$ cat config.mk
export PLATFORM = ihp-sg13g2
export DESIGN_NAME = moore_seq_detect_param_flat
export DESIGN_NICKNAME = d
export VERILOG_FILES = /design/src/rtl/moore_seq_detect_param_if.sv /design/src/rtl/moore_seq_detect_param.sv /design/src/flat_wrapper.sv
export SDC_FILE = /design/constraint.sdc
export NUM_CORES = 1
export LEC_CHECK = 0
export BUFFER_PORTS_ARGS = -buffer_cell sg13g2_buf_2
export CAP_MARGIN = 20
export CELL_PAD_IN_SITES_DETAIL_PLACEMENT = 1
export CELL_PAD_IN_SITES_GLOBAL_PLACEMENT = 2
export CORE_MARGIN = 20
export CORE_UTILIZATION = 30
export DETAILED_ROUTE_END_ITERATION = 16
export PLACE_DENSITY = 0.73
export SETUP_SLACK_MARGIN = 0.2
export SLEW_MARGIN = 40
export SYNTH_ARGS = -nofsm -noshare
export SYNTH_HDL_FRONTEND = slang
export SYNTH_SLANG_ARGS = --single-unit
$ cat constraint.sdc
create_clock -name clock -period 1.5 [get_ports clock]
set_input_delay 0.075 -clock clock [delete_from_list [all_inputs] [get_ports clock]]
set_output_delay 0.075 -clock clock [all_outputs]
set_load 0.005 [all_outputs]
$ cat src/rtl/moore_seq_detect_param_if.sv
// rtl/moore_seq_detect_param_if.sv - serial bit-stream and detector status bundle
//
// Carries the sampled serial input (en, x) toward the detector and its status
// (z, progress, match_count) back out. The master modport is the stream
// source / status consumer; the slave modport is the detector.
// Optional MOORE_SEQ_RUNTIME_PAT_EN adds pat_load / pat_in.
//
// Parameters:
//   PAT_W  pattern length (sets pat_in and progress widths)
//   CNT_W  match counter width

interface moore_seq_detect_param_if #(
    parameter int PAT_W = 4,
    parameter int CNT_W = 8
);
    logic                       en;
    logic                       x;
    logic                       z;
    logic [$clog2(PAT_W+1)-1:0] progress;
    logic [CNT_W-1:0]           match_count;
`ifdef MOORE_SEQ_RUNTIME_PAT_EN
    logic                       pat_load;
    logic [PAT_W-1:0]           pat_in;

    modport master (output en, x, pat_load, pat_in, input z, progress, match_count);
    modport slave  (input en, x, pat_load, pat_in, output z, progress, match_count);
`else
    modport master (output en, x, input z, progress, match_count);
    modport slave  (input en, x, output z, progress, match_count);
`endif
endinterface

$ cat src/rtl/moore_seq_detect_param.sv
// rtl/moore_seq_detect_param.sv - parametrised Moore serial sequence detector
//
// Tracks k, the length of the longest pattern prefix that is a suffix of the
// qualified bit stream. k == PAT_W is the MATCH state; z decodes it from the
// registered state only. A saturating counter counts entries into MATCH.
//
// Ports:
//   clock             rising-edge clock
//   reset             asynchronous active-low reset
//   bus.en            qualify x on this clock edge
//   bus.x             serial data bit
//   bus.z             1 while in MATCH
//   bus.progress      current k (0..PAT_W)
//   bus.match_count   saturating match count
//   bus.pat_load      (MOORE_SEQ_RUNTIME_PAT_EN) load bus.pat_in as pattern
//   bus.pat_in        (MOORE_SEQ_RUNTIME_PAT_EN) new pattern value
//
// Build option: MOORE_SEQ_RUNTIME_PAT_EN enables the runtime-loadable pattern.

module moore_seq_detect_param #(
    parameter int               PAT_W   = 4,
    parameter logic [PAT_W-1:0] PATTERN = 4'b1001,
    parameter bit               OVERLAP = 1'b1,
    parameter int               CNT_W   = 8
) (
    input  logic                    clock,
    input  logic                    reset,
    moore_seq_detect_param_if.slave bus
);
    localparam int               KW      = $clog2(PAT_W + 1);
    localparam logic [KW-1:0]    K_MATCH = KW'(PAT_W);
    localparam logic [CNT_W-1:0] CNT_MAX = {CNT_W{1'b1}};

    logic [PAT_W-1:0] w_pat;
    logic             w_load;

`ifdef MOORE_SEQ_RUNTIME_PAT_EN
    logic [PAT_W-1:0] r_pat;

    always_ff @(posedge clock or negedge reset) begin
        if (!reset) begin
            r_pat <= PATTERN;
        end else if (bus.pat_load) begin
            r_pat <= bus.pat_in;
        end
    end

    assign w_pat  = r_pat;
    assign w_load = bus.pat_load;
`else
    assign w_pat  = PATTERN;
    assign w_load = 1'b0;
`endif

    logic [PAT_W-1:0] r_hist;
    logic [KW-1:0]    r_k;
    logic [CNT_W-1:0] r_cnt;

    logic [PAT_W-1:0] w_hist_shift;
    logic [PAT_W-1:0] w_hist_nxt;
    logic [KW-1:0]    w_k_search;
    logic [KW-1:0]    w_k_nxt;
    logic [CNT_W-1:0] w_cnt_nxt;

    // True when the newest j history bits equal the first j pattern bits.
    function automatic logic prefix_ok(input logic [PAT_W-1:0] hist,
                                       input logic [PAT_W-1:0] pat,
                                       input int               j);
        logic [PAT_W-1:0] mask;
        mask = '0;
        for (int i = 0; i < PAT_W; i++) begin
            if (i < j) mask[i] = 1'b1;
        end
        return ((hist & mask) == ((pat >> (PAT_W - j)) & mask));
    endfunction

    always_ff @(posedge clock or negedge reset) begin
        if (!reset) begin
            r_hist <= '0;
            r_k    <= '0;
            r_cnt  <= '0;
        end else begin
            r_hist <= w_hist_nxt;
            r_k    <= w_k_nxt;
            r_cnt  <= w_cnt_nxt;
        end
    end

    always_comb begin
        w_hist_shift = {r_hist[PAT_W-2:0], bus.x};
        w_hist_nxt   = r_hist;
        w_k_nxt      = r_k;
        w_cnt_nxt    = r_cnt;
        w_k_search   = '0;

        // Bounding j by k+1 keeps stale history bits (zeros after reset or a
        // pattern load) from ever forming a false match.
        for (int j = 1; j <= PAT_W; j++) begin
            if ((j <= int'(r_k) + 1) && prefix_ok(w_hist_shift, w_pat, j)) begin
                w_k_search = KW'(j);
            end
        end

        // Non-overlapping mode: a completed match forgets everything but x.
        if (!OVERLAP && (r_k == K_MATCH)) begin
            w_k_search = (bus.x == w_pat[PAT_W-1]) ? KW'(1) : '0;
        end

        if (w_load) begin
            w_k_nxt    = '0;
            w_hist_nxt = '0;
        end else if (bus.en) begin
            w_k_nxt    = w_k_search;
            w_hist_nxt = w_hist_shift;
            if ((w_k_search == K_MATCH) && (r_cnt != CNT_MAX)) begin
                w_cnt_nxt = r_cnt + 1'b1;
            end
        end
    end

    assign bus.z           = (r_k == K_MATCH);
    assign bus.progress    = r_k;
    assign bus.match_count = r_cnt;

endmodule

$ cat src/flat_wrapper.sv
// flat-port wrapper written by rule: the top's interface ports become plain ports
module moore_seq_detect_param_flat 
#(
    parameter int               PAT_W   = 4,
    parameter logic [PAT_W-1:0] PATTERN = 4'b1001,
    parameter bit               OVERLAP = 1'b1,
    parameter int               CNT_W   = 8
)
  (clock, reset, bus_en, bus_x, bus_z, bus_progress, bus_match_count);
  moore_seq_detect_param_if #(.PAT_W(PAT_W), .CNT_W(CNT_W)) bus_i ();
  input  logic clock;
  input  logic reset;
  input wire logic [$bits(bus_i.en)-1:0] bus_en;
  input wire logic [$bits(bus_i.x)-1:0] bus_x;
  output wire logic [$bits(bus_i.z)-1:0] bus_z;
  output wire logic [$bits(bus_i.progress)-1:0] bus_progress;
  output wire logic [$bits(bus_i.match_count)-1:0] bus_match_count;
  assign bus_i.en = bus_en;
  assign bus_i.x = bus_x;
  assign bus_z = bus_i.z;
  assign bus_progress = bus_i.progress;
  assign bus_match_count = bus_i.match_count;
  moore_seq_detect_param #(.PAT_W(PAT_W), .PATTERN(PATTERN), .OVERLAP(OVERLAP), .CNT_W(CNT_W)) u_core (.clock(clock), .reset(reset), .bus(bus_i));
endmodule
# --- Yosys cells after proc, flatten, opt, wreduce, memory -nomap -nowiden ---
# Cells that the tools add are included.
word_totals:
  reg_bits: 14
  latchBits: 0
  mem_bits_rw: 0
  rom_bits: 0
  in_bits: 4
  output_inout_bits: 12
  wordCells: 25
  mem_count: 0
op_classes:
  n_addsub: 2
  multipliers: 0
  n_div: 0
  n_lt_le_gt_ge: 4
  n_eq_ne: 6
  shifts: 0
  mux: 4
  n_bitwise: 0
  reduce_logical: 6
ops:
  columns: ["cell", "count"]
  rows:
  - ["$le A3 B32 Y1 const A", 2]
  - ["$le A2 B32 Y1 const A", 1]
  - ["$le A4 B32 Y1 const A", 1]
  - ["$eq A3 B3 Y1 const B", 3]
  - ["$mux W3", 3]
  - ["$add A8 B1 Y8 const B", 1]
  - ["$ne A8 B8 Y1 const B", 1]
  - ["$logic_and A1 B1 Y1", 5]
  - ["$add A3 B1 Y4 const B", 1]
  - ["$eq A4 B4 Y1 const B", 1]
  - ["$eq A2 B2 Y1 const B", 1]
  - ["$reduce_and A2 Y1", 1]
  - ["$mux W1", 1]

# --- Longest topological paths before layout ---
# Gate-level depths: netlist of the first run.
depth:
  word_depth: 10
  mapped_depth: 5
  mapped_depth_nobuf: 4

# --- Least setup slack after synthesis of the first run ---
# No wires, ideal clock.
synth_path:
  path_type: "register to register"
  from: "register u_core.r_cnt[1] (netlist: u_core.bus.match_count[1])"
  to: "register u_core.r_cnt[4] (netlist: u_core.bus.match_count[4])"
  setup_ns: 0.123
  arrival_ns: 0.844
  required_time_ns: 1.377
  setup_slack_ns: 0.533
  stages_incl_launch_ff: 4
  n_path_buf: 0
  period_less_slack_ns: 0.967
  path_cell_list: "dfrbpq_1 nand4_1 nor4_2 mux2_2"
synth_via:
  elab_chain_cells: 3
  elab_cells_between_ends: 4
  cone_classes: "1 x add/sub; 1 x eq/ne; 2 x reduce/logical"
synth_lines:
  columns: ["item", "line", "rtl"]
  rows:
  - ["from (decl)", "moore_seq_detect_param.sv:57", "logic [CNT_W-1:0] r_cnt;"]
  - ["from (signal assigned)", "moore_seq_detect_param.sv:85", "r_cnt <= w_cnt_nxt;"]
  - ["branches (longest 3 deep; another with $add A8 B1 Y8)", null, null]
# Parallel ways; which one is timed is not known.
# A chain may end at the register's enable or synchronous reset.

# --- Worst setup path after layout of the first run ---
layout_path:
  from: "register u_core.r_cnt[1] (netlist: u_core.bus.match_count[1])"
  to: "register u_core.r_cnt[6] (netlist: u_core.bus.match_count[6])"
# Same word-level chain as after synthesis.

==> flow_summary_export.csv, run 1 <==
group,metric,value,unit
yosys,netlist_top_cells_count,"dfrbpq_1 (14), o21ai_1 (8), nand4_1 (5)",
clock_network,cts-root-buf,"buf_2",
die,core,0.00383,sq mm
sta,fin_crit_sh,74.9,%
final_layout,antenna_cells,0,
setup_path,r2r_cells,4,
sta,period_needed,1120,ps
setup_path,timing.rr.start,"u_core.bus.match_count[1]",
setup_path,timing.rr.end,"u_core.bus.match_count[6]",
pwr,p_leak,149,nW
clock_network,hold_buffers,0,
sta,fmax,890,MHz
sta,skew,3.15,ps
setup_path,critPathKind,"flip-flop to flip-flop",
global_routing,grtUsageTotal,2.90,%
sta,rsz0062_at_grt,"false",
route,vias,512,
placement,placed_cell_area,0.00136,sq mm
final_layout,stdcell_count,84,
die,row_count,16,
die,taps,0,
yosys,ys_seq_elements,14,
setup_path,critPathMaxFanout,6,
pwr,peakVddDrop,2810,uV
setup_path,crit_chain,"nand4_1, nor4_2, nand4_1, nor2b_1",
global_routing,grt_pass1_vias,546,
setup_path,critPathLaunchType,"flip-flop",
yosys,seq_area_frac_synth,55.8,%
yosys,synthDistinctLibCells,21,
clock_network,clock_path_buffers,2,
yosys,synth.area.top_cells,"dfrbpq_1 (56%), o21ai_1 (5.9%), nand4_1 (4.4%)",
setup_path,crit_path_max_incr_delay,280,ps
clock_network,cts_buffers,3,
clock_network,clock_latency,170,ps
final_layout,syn2layout_area_growth,12.6,%
die,start_util,32.1,%
clock_network,cts_tree,"done",
die,dieHeight,104,microns
global_routing,overflow,0,
setup_path,end_kind,"flip-flop",
route,ant_nets,0,
yosys,synth_area,0.00123,sq mm
yosys,ys.warnings.count,1,
global_routing,grt_max_degree,9,
yosys,netlist_instances,65,
route,wirelength,2100,microns
clock_network,htreeDepth,1,
sta,drv_fanout,0,
outcome,status,"finished clean",
sta,worst_pin_slew,295,ps
sta,setup_viol,0,
sta,max_slew_margin,88.2,%
global_routing,grt_pass1_wl,3440,microns
clock_network,cts_sinks,14,
setup_path,worstPathArrival,1190,ps
sta,fin_setup_tns,0,ps
global_routing,antenna_found_initial,0,
setup_path,worstSetupStartpoint,"u_core.bus.match_count[1]",
placement,port_buffers,15,
setup_path,cp-endpoint,"u_core.bus.match_count[6]",
placement,finalWeightedCongestion,0.470,
sta,finalHoldViolCount,0,
flow_run,maxCapViolCount,0,
final_layout,drive_gt1_share,26.2,%
final_layout,fin_area,0.00138,sq mm
placement,dp_hpwl,1670,microns
route,firstDrtPassIters,2,
clock_network,cts_resized,0,
setup_path,cpMaxStageDelayCell,"nor4_2",
setup_path,crit_top_cell,"nand4_1",
worst_hold_path,min_path_type,"primary input to flip-flop",
yosys,syn_avg_cell_area,18.9,sq um
route,drt-initial-drc-count,44,
yosys,synth_nets,69,
clock_network,clk_pin_slew,70,ps
sta,hold_ws,90.3,ps
yosys,synth_top_area_cell,"dfrbpq_1",
route,vias_per_cell,6.10,
route,drc,0,
setup_path,worstPathRequired,1570,ps
setup_path,rrSetupSlack,380,ps
die,io_pins,16,
sta,slew_violations,0,
placement,dp_cells,81,
pwr,cellPowerDensity,509,mW/mm^2
final_layout,fin_nets,90,
yosys,synth.most_common_cell,"dfrbpq_1",
route,wl_per_cell,25.0,microns
yosys,ys.flop_type,"dfrbpq_1",
die,die_area,0.0108,sq mm
yosys,yosysTopAreaCellShare,55.8,%
die,die_w,104,microns
clock_network,postCtsSetupBuffers,0,
pwr,total_power,0.703,mW
-- where the power goes --
| group | internal, mW | total [mW] | switching, mW |
|---|---|---|---|
| clock | 0.0403 | 0.110 | 0.0695 |
| sequential | 0.525 | 0.542 | 0.0174 |
| combinational | 0.0263 | 0.0511 | 0.0249 |
| total | 0.591 | 0.703 | 0.112 |
-- worst min-delay path by stage --
stage	to	startpoint	depth (start not counted)
after global placement	u_core.r_hist[0]	bus_x	3
after global routing	u_core.r_hist[0]	bus_x	3
after CTS	u_core.r_hist[0]	bus_x	3
after detailed placement	u_core.r_hist[0]	bus_x	3
final	u_core.r_hist[0]	bus_x	3
after floorplan	u_core.bus.match_count[0]	reset	0
-- worst max-delay path: cells and delay by family (launching register included) --
kind,cells,cell delay [ps]
and+or+nand+nor,4,760
DFF,1,250
-- layout by cell type (no fill, tap or decap), types with 2 or more instances in the layout --
master,n
mux2_2,2
nand4_1,5
buf_1,2
nor3_1,2
nor2_1,3
nand2b_1,3
o21ai_1,8
nand2_1,4
nor2b_1,4
inv_1,4
mux2_1,3
buf_2,18
dfrbpq_1,14
nand3_1,2
a21oi_1,3
-- flip-flops by register name (all words and copies together) (netlist names) --
signal and count:
u_core.r_hist 3, u_core.bus.match_count 8, u_core.bus.progress 3
-- metal layers --
| metal | wire [microns] | up-vias | global-route usage (%) |
|---|---|---|---|
| Metal5 | 0 | - | 0 |
| Metal1 | - | 280 | - |
| Metal2 | 1200 | 228 | 7.88 |
| Metal3 | 875 | 4 | 4.20 |
| Metal4 | 20 | 0 | 0 |
-- through the flow --
stage	setup slack (ps)	util, %
final	376	36.1
after CTS	368	36.1
after detailed placement	402	35.4
after global routing	247	36.1
after floorplan	533	-
after global placement	438	35.4
-- logic make-up (layout without fill, tap and decap cells) --
kind of cell | Yosys count | in the layout | share of synthesized area, %
XOR/XNOR | 1 | 1 | 1.18
AO/OA/AOI/OAI | 12 | 12 | 9.16
multiplexers | 5 | 5 | 7.68
flip-flops | 14 | 14 | 55.8
AND/OR/NAND/NOR | 28 | 28 | 22.5
buffers and inverters | 5 | 24 | 3.69
-- final cells by class --
type,instances,area (sq um)
timing repair buffer,17,151
inverter,4,21.8
sequential,14,686
clock buffer,3,27.2
fill,284,2450
multi-input combinational,46,497
(Power assumes the default switching activity.)
==> inputs of run 2 (changes only) <==
ABC_AREA = 1   (was not set)
PLACE_DENSITY = 0.77   (was 0.73)
clock period = 1.05 ns   (was 1.5 ns; I/O delays follow)
==> run 2 against run 1 <==
  * Sequential cell count unchanged
  * Synthesized area up 4.1%
  * Die area up 2.5%
  * Combinational power up 120%
  * Synthesized cell count up 34%
  * Cell area up 18%
  * Non-clock buffer count up 17
  * Final cell count up 48%
  * Clock power up 60%
  * Global-route usage up 0.60 points
  * Register-to-register slack worse by 240 ps
  * Worst hold slack worse by 7.8 ps
==> flow_summary_export.csv, run 2 <==
group,metric,value,unit
outcome,status,"finished clean",
route,vias_per_cell,5.30,
yosys,ys_seq_elements,14,
yosys,yosysTopAreaCellShare,53.6,%
clock_network,cts_buffers,3,
clock_network,cts-root-buf,"buf_2",
yosys,ys.flop_type,"dfrbpq_1",
die,row_count,16,
clock_network,clock_latency,170,ps
setup_path,end_kind,"flip-flop",
final_layout,final_common_cell,"buf_2",
setup_path,critPathMaxFanout,6,
final_layout,final_util,41.7,%
setup_path,critPathKind,"flip-flop to flip-flop",
sta,fmax,1100,MHz
global_routing,overflow,0,
global_routing,metal4_usage,0,%
die,start_util,32.6,%
yosys,synth.most_common_cell,"nand2_1",
global_routing,grtUsagemetal3,5.84,%
die,die_w,105,microns
pwr,peakVddDrop,6190,uV
placement,finalWeightedCongestion,0.505,
sta,drv_fanout,0,
pwr,cellPowerDensity,644,mW/mm^2
route,wl_per_cell,21.0,microns
sta,max_slew_margin,93.4,%
sta,slew_violations,0,
route,firstDrtPassIters,4,
placement,port_buffers,15,
sta,fin_crit_sh,86.8,%
global_routing,grtUsagemetal2,8.46,%
placement,dp_hpwl,1930,microns
setup_path,crit_family,"simple AND/OR/NAND/NOR gates",
global_routing,grtUsageTotal,3.49,%
yosys,seq_area_frac_synth,53.6,%
die,die_area,0.0111,sq mm
yosys,synth_area,0.00128,sq mm
clock_network,cts_tree,"done",
global_routing,grt_max_degree,9,
final_layout,syn2layout_area_growth,27.8,%
sta,skew,0.993,ps
setup_path,worstPathRequired,1120,ps
sta,fin_setup_tns,0,ps
sta,finalHoldViolCount,0,
die,io_pins,16,
route,vias,657,
route,drc,0,
final_layout,final_cell_mix,"buf_2 (21), nand2_1 (20), buf_1 (16)",
clock_network,cts_sinks,14,
die,core,0.00392,sq mm
yosys,syn_avg_cell_area,14.7,sq um
yosys,ys.warnings.count,1,
yosys,synth_top_area_cell,"dfrbpq_1",
final_layout,drive_gt1_share,31.5,%
global_routing,grt_pass1_vias,719,
setup_path,critPathLaunchType,"flip-flop",
worst_hold_path,min_path_type,"primary input to flip-flop",
final_layout,fin_nets,129,
global_routing,antenna_found_initial,0,
setup_path,crit_chain,"nand2_2, nor3_2, nand4_1, buf_2, nand3_1, nand2_1",
flow_run,maxCapViolCount,0,
yosys,synth.area.top_cells,"dfrbpq_1 (54%), nand2_1 (12%), inv_1 (6.4%)",
yosys,netlist_top_cells_count,"nand2_1 (22), inv_1 (15), dfrbpq_1 (14)",
yosys,netlist_instances,87,
sta,period_needed,911,ps
yosys,synth_nets,91,
clock_network,clk_pin_slew,80,ps
sta,rsz0062_at_grt,"true",
final_layout,antenna_cells,0,
global_routing,grt_busiest_layer,"Metal2",
clock_network,clock_path_buffers,2,
setup_path,worstPathArrival,980,ps
global_routing,grt_pass1_wl,4300,microns
yosys,synthDistinctLibCells,17,
route,wirelength,2600,microns
clock_network,htreeDepth,1,
final_layout,largest_reg_flops,8,
setup_path,cp_num_buf_inv,1,
route,drt-initial-drc-count,43,
die,dieHeight,105,microns
die,taps,0,
setup_path,cpMaxStageDelayCell,"dfrbpq_2",
sta,worst_pin_slew,165,ps
route,ant_nets,0,
pwr,p_leak,136,nW
setup_path,crit_path_max_incr_delay,210,ps
sta,setup_viol,0,
==> run 2: tightest hold or removal path: stages <==
cell	delay, ps
buf_2	60
nand2_2	60
inv_1	30
a21oi_1	30
==> run 2: final cells by class <==
class | count | area [sq um]
inverter | 15 | 94.3
clock buffer | 4 | 34.5
fill | 298 | 2280
timing repair buffer | 34 | 287
multi-input combinational | 57 | 523
sequential | 14 | 697
==> run 2: what timing repair did <==
item	in CTS	in global routing
hold buffers	0	0
pin swaps	10	6
gates resized for setup	3	11
setup endpoints to repair	10	11
setup buffers	8	4
==> run 2: through the flow <==
stage | std cells | worst slack [ps] | area, sq um | hold WS (ps) | power, mW
after CTS | 120 | 95.4 | 1580 | 80.7 | 1.06
after global placement | 108 | 67.1 | 1480 | 290 | 0.874
after floorplan | 87 | 52.7 | 1300 | 126 | 0.827
final | 124 | 139 | 1630 | 82.5 | 1.05
after global routing | 124 | 37.5 | 1630 | 92.9 | 1.10
after detailed placement | 108 | 21.9 | 1480 | 272 | 0.875
==> run 2: report_power, final <==
group          switching (mW)  total [mW]  internal (mW)
registers              0.0132       0.766          0.753
logic                  0.0613       0.111         0.0495
clock network           0.108       0.176         0.0683
==> run 2: final timing paths <==
kind / startpoint / to / slack [ps] / cells past startpoint
worst max register to register: u_core.bus.match_count[1] / u_core.bus.match_count[5] / 140 / 6
max in group asynchronous: reset / u_core.bus.match_count[4] / 720 / 2
worst max-delay path: u_core.bus.match_count[1] / u_core.bus.match_count[5] / 140 / 6
min in group asynchronous: reset / u_core.bus.progress[0] / 110 / 1
worst min register to register: u_core.bus.match_count[3] / u_core.bus.match_count[3] / 320 / 2
worst min-delay path: bus_en / u_core.r_hist[2] / 80 / 4
==> run 2: layer usage <==
metal | up-vias | wire, microns | share of wire [%]
Metal4 | 0 | 24 | 0.92
Metal3 | 6 | 1110 | 43
Metal1 | 363 | - | -
Metal2 | 288 | 1470 | 56
Metal5 | - | 0 | 0
==> run 2: logic make-up after synthesis <==
logic type	count (synthesis)	share of synthesized area, %
AOI/OAI and AO/OA	12	8.94
xor gates and xnor gates	3	3.40
buffers and inverters	16	6.95
DFF	14	53.6
and+or+nand+nor	42	27.1
==> inputs of run 3 (changes only) <==
GPL_TIMING_DRIVEN = 0   (was not set)
PLACE_DENSITY = 0.8   (was 0.77)
clock period = 0.8 ns   (was 1.05 ns; I/O delays follow)
==> run 3 against run 2 <==
  * The run now ends with setup timing unresolved
  * Clock skew grew 1.7 ps
  * Largest cell class unchanged
  * Sequential share of layout area is 2.8 points lower
  * Critical endpoint is now u_core.bus.match_count[7]
  * Die area unchanged
  * Clock-buffer cell count did not move
  * Wire length up 7.9%
  * Worst hold slack worse by 41 ps
==> flow_summary_export.csv, run 3 (synthesis results as in run 2) <==
group,metric,value,unit
global_routing,grt_pass1_vias,697,
sta,fmax,1060,MHz
pwr,clkPwrFrac,16.8,%
setup_path,worstPathRequired,850,ps
final_layout,drive_gt1_share,40.9,%
sta,setup_viol,10,
sta,fin_crit_sh,118,%
pwr,p_int,1.15,mW
clock_network,clock_latency,180,ps
route,ant_nets,0,
die,io_pins,16,
clock_network,cts-root-buf,"buf_2",
sta,worst_pin_slew,229,ps
placement,dp_hpwl,1870,microns
placement,dp_cells,105,
route,wl_metal3,1170,microns
die,die_w,105,microns
outcome,violations,"setup timing",
route,wirelength,2810,microns
die,core,0.00392,sq mm
route,metal2_length,1630,microns
route,drc,0,
final_layout,final_cell_mix,"buf_2 (23), nand2_1 (17), buf_1 (13)",
pwr,swShare,17.9,%
setup_path,critPathKind,"flip-flop to flip-flop",
route,wl_per_cell,22.1,microns
sta,period_needed,946,ps
pwr,power_frac_comb,11.0,%
clock_network,hold_buffers,0,
die,die_area,0.0111,sq mm
pwr,peakVddDrop,5140,uV
die,taps,0,
pwr,p_leak,132,nW
die,start_util,32.6,%
final_layout,antenna_cells,0,
final_layout,fin_nets,132,
route,vias_per_cell,5.24,
sta,rsz0062_at_grt,"true",
global_routing,grt_max_degree,9,
global_routing,grt_pass1_wl,4250,microns
placement,finalWeightedCongestion,0.508,
setup_path,critPathLaunchType,"flip-flop",
worst_hold_path,min_path_type,"primary input to flip-flop",
route,firstDrtPassIters,4,
final_layout,final_common_cell,"buf_2",
pwr,cellPowerDensity,796,mW/mm^2
clock_network,clock_path_buffers,2,
final_layout,stdcell_count,127,
clock_network,clk_pin_slew,80,ps
global_routing,overflow,0,
route,routed-wl-metal4,3,microns
sta,finalHoldViolCount,0,
clock_network,cts_sinks,14,
die,dieHeight,105,microns
clock_network,cts_buffers,3,
sta,slew_violations,0,
sta,hold_ws,41.8,ps
global_routing,antenna_found_initial,0,
route,topRoutingLayerUsed,"Metal4",
sta,max_slew_margin,90.9,%
final_layout,largest_reg_flops,8,
placement,port_buffers,15,
setup_path,critPathMaxFanout,3,
global_routing,grtUsageTotal,3.51,%
clock_network,htreeDepth,1,
clock_network,cts_tree,"done",
final_layout,syn2layout_area_growth,37.9,%
pwr,seqPwrFrac,72.2,%
route,vias,665,
outcome,status,"finished with violations",
setup_path,worstPathArrival,1000,ps
sta,layout_setup_ws,-146,ps
sta,skew,2.70,ps
flow_run,maxCapViolCount,0,
die,row_count,16,
sta,drv_fanout,0,
setup_path,end_kind,"flip-flop",
route,drt-initial-drc-count,15,
pwr,p_sw,0.250,mW
[run 3: cell types whose count changed in the layout (fill, tap and decap cells not counted), sizes merged]
cell  previous run  this run
buf             38        41
[run 3: area by class of cell]
cell class | instances | area (sq um)
plain buffers | 1 | 9.07
clock buffers | 4 | 34.5
fillers | 284 | 2160
inverters | 15 | 94.3
multi-input cells | 57 | 546
flip-flops and latches | 14 | 702
repair buffers | 36 | 377
[run 3: path summary, 6_finish.rpt]
kind | depth (start not counted) | endpoint | from | slack (ps)
max | 7 | u_core.bus.match_count[7] | u_core.bus.match_count[1] | -150
min | 2 | u_core.bus.progress[1] | bus_en | 40
max reg2reg | 7 | u_core.bus.match_count[7] | u_core.bus.match_count[1] | -150
min reg2reg | 2 | u_core.bus.match_count[3] | u_core.bus.match_count[3] | 320
max in group asynchronous | 2 | u_core.bus.progress[0] | reset | 500
min in group asynchronous | 2 | u_core.bus.match_count[5] | reset | 250
[run 3: metrics by stage]
stage	TNS, ps	power [mW]	worst slack (ps)	instance area (sq um)	util, %
2_1_floorplan	-1230	1.09	-197	1320	-
3_3_place_gp	-2860	1.14	-427	1450	37.0
3_5_place_dp	-3400	1.15	-425	1470	37.6
4_1_cts	-1320	1.40	-151	1650	42.0
5_1_grt	-1780	1.45	-201	1760	45.0
6_report	-1110	1.40	-146	1760	45.0
[run 3: worst max-delay path: stages (launching register included)]
cell	delay (ps)
dfrbpq_2	210
nand2_2	60
nor3_2	120
buf_2	120
nand2_1	90
nor2_2	80
nand2_2	60
o21ai_1	80
[run 3: power by group through the flow]
stage	Combinational (mW)	Clock [mW]	Sequential (mW)
after CTS	0.140	0.251	1.01
after global placement	0.106	0	1.04
after detailed placement	0.110	0	1.04
after global routing	0.174	0.268	1.01
final	0.154	0.235	1.01
after floorplan	0.0557	0	1.03
[run 3: per-layer routing]
layer / vias up / GRT usage [%]
Metal1: 372 / -
Metal2: 291 / 9.09
Metal3: 2 / 5.44
Metal4: 0 / 0
Metal5: - / 0
[run 3: repair_timing]
| action | in CTS | in global routing |
|---|---|---|
| pin swaps | 10 | 10 |
| setup buffers | 13 | 5 |
| endpoints found under the hold margin | 0 | 0 |
| setup endpoints to repair | 13 | 17 |
| gates resized for setup | 13 | 13 |
| gates cloned | 0 | 0 |
